### config.mk
export PLATFORM = ihp-sg13g2
export DESIGN_NAME = mcp_control_fsm
export DESIGN_NICKNAME = d
export VERILOG_FILES = /design/src/rtl/mcp_pkg.sv /design/src/rtl/mcp_out_decode.sv /design/src/rtl/mcp_control_fsm.sv
export SDC_FILE = /design/constraint.sdc
export NUM_CORES = 1
export LEC_CHECK = 0
export ABC_AREA = 1
export BUFFER_PORTS_ARGS = -buffer_cell sg13g2_buf_2
export CAP_MARGIN = 5
export CORE_AREA = 18 18 81 84
export CTS_CLUSTER_SIZE = 7
export DETAILED_ROUTE_END_ITERATION = 10
export DIE_AREA = 0 0 99 102
export GPL_ROUTABILITY_DRIVEN = 0
export HOLD_SLACK_MARGIN = 0.05
export PLACE_DENSITY = 0.51
export SLEW_MARGIN = 20
export SYNTH_ARGS = -nofsm -noshare
export SYNTH_HDL_FRONTEND = slang
export SYNTH_SLANG_ARGS = --single-unit
### constraint.sdc
create_clock -name clk_i -period 0.81 [get_ports clk_i]
set_clock_uncertainty 0.2 [all_clocks]
set_input_delay 0.162 -clock clk_i [delete_from_list [all_inputs] [get_ports clk_i]]
set_output_delay 0.162 -clock clk_i [all_outputs]
set_load 0.02 [all_outputs]
### src/rtl/mcp_pkg.sv
// Shared types for the multicycle MIPS main controller: state encoding,
// opcode constants, control-field enums and the packed control word.
// Optional feature: MCP_ADDI_EN enables the ADDI execute/write-back states.
package mcp_pkg;

    typedef enum logic [3:0] {
        S_FETCH   = 4'd0,
        S_DECODE  = 4'd1,
        S_MEMADR  = 4'd2,
        S_MEMRD   = 4'd3,
        S_MEMWB   = 4'd4,
        S_MEMWR   = 4'd5,
        S_RTYPEEX = 4'd6,
        S_RTYPEWB = 4'd7,
        S_BEQEX   = 4'd8,
        S_JEX     = 4'd9,
        S_ADDIEX  = 4'd10,
        S_ADDIWB  = 4'd11
    } state_e;

    localparam logic [5:0] OP_R    = 6'b000000;
    localparam logic [5:0] OP_LW   = 6'b100011;
    localparam logic [5:0] OP_SW   = 6'b101011;
    localparam logic [5:0] OP_BEQ  = 6'b000100;
    localparam logic [5:0] OP_J    = 6'b000010;
    localparam logic [5:0] OP_ADDI = 6'b001000;

    // Next-PC source select.
    typedef enum logic [1:0] {
        PC_ALU_RES = 2'b00,
        PC_ALU_OUT = 2'b01,
        PC_JUMP    = 2'b10
    } pcsrc_e;

    // ALU B operand select.
    typedef enum logic [1:0] {
        SRCB_B      = 2'b00,
        SRCB_FOUR   = 2'b01,
        SRCB_IMM    = 2'b10,
        SRCB_IMM_SH = 2'b11
    } srcb_e;

    // ALU operation override; 2'b11 is reserved and never produced.
    typedef enum logic [1:0] {
        ALU_ADD   = 2'b00,
        ALU_SUB   = 2'b01,
        ALU_FUNCT = 2'b10
    } alu_alt_e;

    typedef struct packed {
        logic     pc_we;       // unconditional PC write
        pcsrc_e   pc_src;
        logic     iord;        // 0: PC addresses memory, 1: alu_out_reg
        logic     instr_we;
        logic     mem_we;
        logic     reg_dst;     // 0: rt, 1: rd
        logic     mem_to_reg;  // 0: alu_out_reg, 1: data_reg
        logic     reg_we;
        logic     srca;        // 0: PC, 1: A register
        srcb_e    srcb;
        alu_alt_e alu;
    } ctrl_word_t;

endpackage

### src/rtl/mcp_out_decode.sv
// Moore output decode: maps the controller state to the data_path control word.
// MCP_ADDI_EN: when undefined the ADDI states decode like any unused encoding (all 0).
module mcp_out_decode
    import mcp_pkg::*;
(
    input  state_e     i_state,
    output ctrl_word_t o_ctrl
);

    // Control word for the current state; fields not set stay 0.
    always_comb begin
        // NOTE: defaulting the whole word first keeps every path assigned, so no latch is inferred.
        o_ctrl = '0;
        unique case (i_state)
            S_FETCH: begin
                o_ctrl.instr_we = 1'b1;
                o_ctrl.pc_we    = 1'b1;
                o_ctrl.srca     = 1'b0;
                o_ctrl.srcb     = SRCB_FOUR;
                o_ctrl.alu      = ALU_ADD;
                o_ctrl.pc_src   = PC_ALU_RES;
            end
            S_DECODE: begin
                // Precompute the branch target into alu_out_reg.
                o_ctrl.srcb = SRCB_IMM_SH;
                o_ctrl.alu  = ALU_ADD;
            end
            S_MEMADR: begin
                o_ctrl.srca = 1'b1;
                o_ctrl.srcb = SRCB_IMM;
                o_ctrl.alu  = ALU_ADD;
            end
            S_MEMRD: begin
                o_ctrl.iord = 1'b1;
            end
            S_MEMWB: begin
                o_ctrl.reg_we     = 1'b1;
                o_ctrl.reg_dst    = 1'b0;
                o_ctrl.mem_to_reg = 1'b1;
            end
            S_MEMWR: begin
                o_ctrl.iord   = 1'b1;
                o_ctrl.mem_we = 1'b1;
            end
            S_RTYPEEX: begin
                o_ctrl.srca = 1'b1;
                o_ctrl.srcb = SRCB_B;
                o_ctrl.alu  = ALU_FUNCT;
            end
            S_RTYPEWB: begin
                o_ctrl.reg_we  = 1'b1;
                o_ctrl.reg_dst = 1'b1;
            end
            S_BEQEX: begin
                // PC write here is qualified by zero in the FSM, not in this table.
                o_ctrl.srca   = 1'b1;
                o_ctrl.srcb   = SRCB_B;
                o_ctrl.alu    = ALU_SUB;
                o_ctrl.pc_src = PC_ALU_OUT;
            end
            S_JEX: begin
                o_ctrl.pc_src = PC_JUMP;
                o_ctrl.pc_we  = 1'b1;
            end
`ifdef MCP_ADDI_EN
            S_ADDIEX: begin
                o_ctrl.srca = 1'b1;
                o_ctrl.srcb = SRCB_IMM;
                o_ctrl.alu  = ALU_ADD;
            end
            S_ADDIWB: begin
                o_ctrl.reg_we  = 1'b1;
                o_ctrl.reg_dst = 1'b0;
            end
`endif
            default: o_ctrl = '0;
        endcase
    end

endmodule

### src/rtl/mcp_control_fsm.sv
// Multicycle MIPS main controller: Moore FSM sequencing data_path per instruction.
// Holds the state register, next-state dispatch, BEQ qualification of pc_we_o and
// the illegal-opcode flag. MCP_ADDI_EN adds ADDI support; otherwise ADDI is illegal.
module mcp_control_fsm
    import mcp_pkg::*;
#(
    parameter int STATE_W        = 4,
    parameter bit ILLEGAL_STICKY = 1'b1
) (
    input  logic               clk_i,
    input  logic               reset_i,
    input  logic [5:0]         opcode_i6,
    input  logic               zero_i,
    output logic               pc_we_o,
    output logic [1:0]         pc_branch_o2,
    output logic               instr_or_data_o,
    output logic               instr_we_o,
    output logic               mem_we_o,
    output logic               reg_dst_rtrd_o,
    output logic               mem_to_reg_o,
    output logic               enable_wrf_o,
    output logic               a_alu_input_o,
    output logic [1:0]         b_alu_input_o2,
    output logic [1:0]         alu_alt_ctrl_o2,
    output logic               illegal_op_o,
    output logic [STATE_W-1:0] state_o
);

    state_e     r_state;
    state_e     w_next_state;
    logic       w_illegal_dec;
    logic       r_illegal;
    ctrl_word_t w_ctrl;

    // State register; reset aborts any instruction and restarts at FETCH.
    always_ff @(posedge clk_i or posedge reset_i) begin
        // NOTE: sequential state uses non-blocking assignments so all flops update together.
        if (reset_i) r_state <= S_FETCH;
        else         r_state <= w_next_state;
    end

    // Next-state logic and opcode dispatch out of DECODE.
    always_comb begin
        w_next_state  = S_FETCH;
        w_illegal_dec = 1'b0;
        unique case (r_state)
            S_FETCH:  w_next_state = S_DECODE;
            S_DECODE: begin
                unique case (opcode_i6)
                    OP_LW, OP_SW: w_next_state = S_MEMADR;
                    OP_R:         w_next_state = S_RTYPEEX;
                    OP_BEQ:       w_next_state = S_BEQEX;
                    OP_J:         w_next_state = S_JEX;
`ifdef MCP_ADDI_EN
                    OP_ADDI:      w_next_state = S_ADDIEX;
`endif
                    default: begin
                        w_next_state  = S_FETCH;
                        w_illegal_dec = 1'b1;
                    end
                endcase
            end
            S_MEMADR:  w_next_state = (opcode_i6 == OP_SW) ? S_MEMWR : S_MEMRD;
            S_MEMRD:   w_next_state = S_MEMWB;
            S_RTYPEEX: w_next_state = S_RTYPEWB;
`ifdef MCP_ADDI_EN
            S_ADDIEX:  w_next_state = S_ADDIWB;
`endif
            default:   w_next_state = S_FETCH;
        endcase
    end

    // Illegal-opcode flag: registered, so it rises the cycle after DECODE.
    always_ff @(posedge clk_i or posedge reset_i) begin
        if (reset_i)             r_illegal <= 1'b0;
        else if (ILLEGAL_STICKY) r_illegal <= r_illegal | w_illegal_dec;
        else                     r_illegal <= w_illegal_dec;
    end

    mcp_out_decode u_out_decode (
        .i_state (r_state),
        .o_ctrl  (w_ctrl)
    );

    // BEQ writes the PC only when the ALU reports equality this cycle.
    assign pc_we_o         = w_ctrl.pc_we | ((r_state == S_BEQEX) & zero_i);
    assign pc_branch_o2    = w_ctrl.pc_src;
    assign instr_or_data_o = w_ctrl.iord;
    assign instr_we_o      = w_ctrl.instr_we;
    assign mem_we_o        = w_ctrl.mem_we;
    assign reg_dst_rtrd_o  = w_ctrl.reg_dst;
    assign mem_to_reg_o    = w_ctrl.mem_to_reg;
    assign enable_wrf_o    = w_ctrl.reg_we;
    assign a_alu_input_o   = w_ctrl.srca;
    assign b_alu_input_o2  = w_ctrl.srcb;
    assign alu_alt_ctrl_o2 = w_ctrl.alu;
    assign illegal_op_o    = r_illegal;
    assign state_o         = STATE_W'(r_state);

endmodule
# After elaboration in Yosys (flattened, before gate mapping)
# Cells that the tools add are included.
# totals
register_bits	5
out_inout_bits	19
# classes
eq_ne	13
n_mux	15
n_bitwise	3
n_reduce_logical	8
# ops
cell	count
one-hot mux 4 bit (5 select lines)	2
== test 4 x 3 -> 1 bit (second input constant)	4
one-hot mux 4 bit (4 select lines)	1
== test 6 bit (second input constant)	2
2-to-1 mux 1 bit	10
== test 4 x 2 -> 1 bit (second input constant)	2
== test 4 bit (second input constant)	2
OR reduction 2 bit	4
== test 6 x 2 -> 1 bit (second input constant)	1
== test 6 x 3 -> 1 bit (second input constant)	1
zero test 6 bit	1
OR reduction 5 bit	1
== test 4 x 1 -> 1 bit (second input constant)	1
zero test 4 bit	1
one-hot mux 2 bit (2 select lines)	1
2-to-1 mux 3 bit	1
OR reduction 3 bit	1
OR 1 bit	2
AND 1 bit	1

# Logic depth before layout (Yosys ltp)
# logic_depth
word_depth	5
ltp_mapped	7
depth_no_buf	7

# Cells and area by module
# A second synthesis with hierarchy kept.
# hier_totals
cells_unflattened	80
area_unflattened_um2	869.1
# by_module_without_submodules
mod	n_inst	cells_each	area_per_inst_um2
mcp_control_fsm	1	46	591.5
mcp_out_decode	1	34	277.6

# Least setup slack after synthesis
# Ideal clock, no wire load.
# synth_path
kind	register to output
start	register r_state[0], in the netlist state_o[0]
end	output port pc_we_o
t_arrival_ns	0.814
setup_slack_ns	-0.366
stages_incl_launch_ff	4
path_buffers	0
path_cell_list	dfrbpq_1 nand2_2 nor3_1 nand2b_1
# synth_via
elab_chain_cells	4
elab_cells_between_ends	7
# synth_lines
item	line_no	rtl
start, declared	mcp_control_fsm.sv:29	state_e r_state;
start signal, assigned	mcp_control_fsm.sv:39	else r_state <= w_next_state;
== test 4 bit / zero test 4 bit (equally long branches)	mcp_out_decode.sv:14	unique case (i_state)
OR reduction 2 bit (no line)	-	
2-to-1 mux 1 bit	mcp_out_decode.sv:14	
OR 1 bit (*)	mcp_control_fsm.sv:86	assign pc_we_o = w_ctrl.pc_we | ((r_state == S_BEQEX) & zero_i);
end, declared	mcp_control_fsm.sv:14	output logic pc_we_o,
# Mark *: on every way between the ends. The rest lies on a longest branch, timed or not.

# Worst setup path after layout
# Ends and elaborated chain as after synthesis.

==> results by group <==
Clocking
  – H-Tree Depth: 1
  – Clock buffer depth: 2
  – Total CTS buffers: 3
  – CTS Root Cell: buf_2
  – CTS Sinks: 5
  – Clock transition at path regs: 0.04 ns
  – TritonCTS clock tree: built
  – Clk Latency, worst-skew pair: 0.14 ns

Placed design
  – Port-buffer cells: 27
  – Post-placement worst setup slack: -0.208 ns
  – HPWL after DPL: 1940 um
  – Placed cell area: 1290 sq um
  – Placed Cells: 120

Final layout
  – Final non-filler cell total: 140
  – Nets@finish: 150
  – Commonest non-fill, non-tap cell in the layout: buf_1
  – Most frequent cells in the layout: 31 x buf_1, 27 x buf_2, 12 x nor2_2, 12 x buf_8, 7 x inv_1
  – Share of layout cells above drive strength 1: 0.543
  – Final instance area: 1640 sq um
  – Synthesis-to-layout area growth: 101%
  – Final core utilization: 0.409
  – Antenna Cells: 0

Logic synthesis
  – Mapped Area: 815 sq um
  – Xor and xnor area share after synthesis: 0.0178
  – Syn_nets: 79
  – Mean Syn Cell Area: 11.6 sq um
  – Compound-Gate Fraction of Synth Area: 0.0780
  – Distinct cell type count after synthesis: 18
  – Yosys top cell by area: dfrbpq_1
  – Simple-Gate Fraction of Synth Area: 0.506
  – Cells after synthesis: 70
  – Synth top area cells: dfrbpq_1 30%, nor2_1 11%, nor2_2 8.0%, nand2_1 6.2%, nor3_2 6.0%
  – Share of the synthesized area in the top cell type: 0.301
  – Sequential-to-total area share from yosys stat: 0.301
  – Synth warn: 1
  – #FFs+latches synth: 5
  – Mux cell area share after synthesis: 0
  – Main combinational cell family by area after synthesis: simple AND/OR/NAND/NOR gates

Job
  – Maxcap violations: 0

STA
  – Max transition margin: 0.947
  – Worst hold slack: 0.0857 ns
  – Minimum clock period: 1.15 ns
  – F_max: 0.867 GHz
  – Final period utilization: 1.42
  – Number of max-fanout violations in the final report: 0
  – Final Hold Vio Count: 0
  – Final Worst Setup Slack: -0.343 ns
  – Slew @ Worst Pin: 0.134 ns
  – Final-report setup violation count: 23
  – Fin. max-slew vios: 0
  – Unrepaired setup endpoints after global routing: yes

Pwr
  – Static Leak: 161 nW
  – Pwr per Cell Area: 897 nW/um^2
  – Peak VDD IR: 7.71 mV

Critical path
  – WP data required: 0.45 ns
  – Arr. time, crit path: 0.79 ns
  – Worst R2R Start: state_o[3]$_DFF_PP0_
  – Crit. End Element: primary output
  – Type of the worst setup path: reg -> out
  – CP Launch Type: flop
  – Max Fanout on Critical Path: 5
  – Critical Path, Cell by Cell: nor2_2 > inv_2 > nor3_2 > a21oi_2 > nand2b_1 > buf_2
  – Critical Path Max Stage Delay: 0.21 ns
  – CP startpoint: state_o[0]$_DFF_PP0_
  – Crit path buf inv count: 2
  – Crit-path slowest cell: dfrbpq_2
  – Crit path max-delay family: simple AND/OR/NAND/NOR gates

Global routing
  – First-pass GRT wire length: 4070 um
  – Initial antenna violation count: 0
  – Largest net degree at the start of global routing: 6
  – Total GRT Usage: 0.0361
  – Total grt overflow: 0
  – Vias in the first global route: 685

Status
  – Status: finished with violations
  – Failing checks: negative setup slack

Drt
  – Routed WL: 2510 um
  – Via count: 619
  – Iteration-0 DRC Markers: 29
  – Via-to-Cell Ratio: 4.42
  – First drt pass iteration count: 4
  – Antenna Nets Post-Route: 0
  – Remaining DRCs: 0
  – Wire length per cell: 17.9 um

Die
  – Die span in x: 99 um
  – I/O pins: 28
  – Initial Util: 0.203
  – Die height: 102 um
  – Tap Count: 0
  – Core region area: 4010 sq um
  – Rows: 17
  – Die area: 10100 sq um

Worst hold path
  – Hold Crit Class: in -> reg
  – Hold Crit Start: opcode_i6[3]
[final timing paths]
check	endpoint	slack (ns)	depth (start not counted)
min in group asynchronous	illegal_op_o$_DFF_PP0_	0.12	2
max in group asynchronous	state_o[1]$_DFF_PP0_	0.27	2
min reg2reg	illegal_op_o$_DFF_PP0_	0.12	1
min	state_o[2]$_DFF_PP0_	0.09	4
max	pc_we_o	-0.34	6
max reg2reg	state_o[2]$_DFF_PP0_	-0.29	8
[layer usage]
layer / wire [um] / up-vias / track usage
Metal2: 1310 / 258 / 0.0851
Metal3: 1190 / 4 / 0.0613
Metal1: - / 357 / -
Metal4: 5 / 0 / 0
Metal5: 0 / - / 0
[sequential cells by signal, indices dropped and copies added (netlist names)]
name	cells
state_o	4
illegal_op_o	1
[report_power, final]
part | switching (W) | internal, W
registers | 0.0000355 | 0.000385
logic | 0.000445 | 0.000467
clock network | 0.0000598 | 0.0000762
[per-stage QoR]
step                setup TNS [ns]  total power, W
finish                       -5.69         0.00147
global route                 -7.05         0.00157
CTS                          -5.51         0.00135
detailed placement           -2.79         0.00106
global placement             -2.70         0.00106
floorplan                    -2.09        0.000771
[cells by family after synthesis]
| logic type | count (synthesis) |
|---|---|
| compound gates | 7 |
| flops | 5 |
| buf+inv | 13 |
| xor+xnor | 1 |
| simple gates | 44 |
[cell type report]
type                            count  area [sq um]
Sequential cell                     5           254
Clock inverter                      1          5.44
Multi-Input combinational cell     52           543
Timing Repair Buffer               67           726
Inverter                           12          83.5
Clock buffer                        3          27.2
Fill cell                         266          2370
[repair_timing]
| item | in CTS | in global routing |
|---|---|---|
| setup buffers | 12 | 7 |
| resized for setup | 13 | 14 |
| setup endpoints to repair | 23 | 24 |
| pin swaps | 7 | 6 |
| cloned | 0 | 0 |
| hold buffers | 0 | 0 |
[cells in the mapped netlist]
cell / n
nand3_1: 3
nand2_2: 3
dfrbpq_1: 5
xnor2_1: 1
nand2b_1: 5
buf_1: 1
nor2_1: 12
nand2_1: 7
o21ai_1: 3
nor2b_2: 1
nor2_2: 6
nand2b_2: 1
nor2b_1: 1
inv_1: 8
nor3_2: 3
inv_2: 4
nor3_1: 2
a21oi_1: 4
[tightest hold or removal path: stages]
cell	delay, ns
buf_2	0.06
buf_1	0.07
nand3_1	0.05
nand2_1	0.05
(Power assumes the default switching activity.)
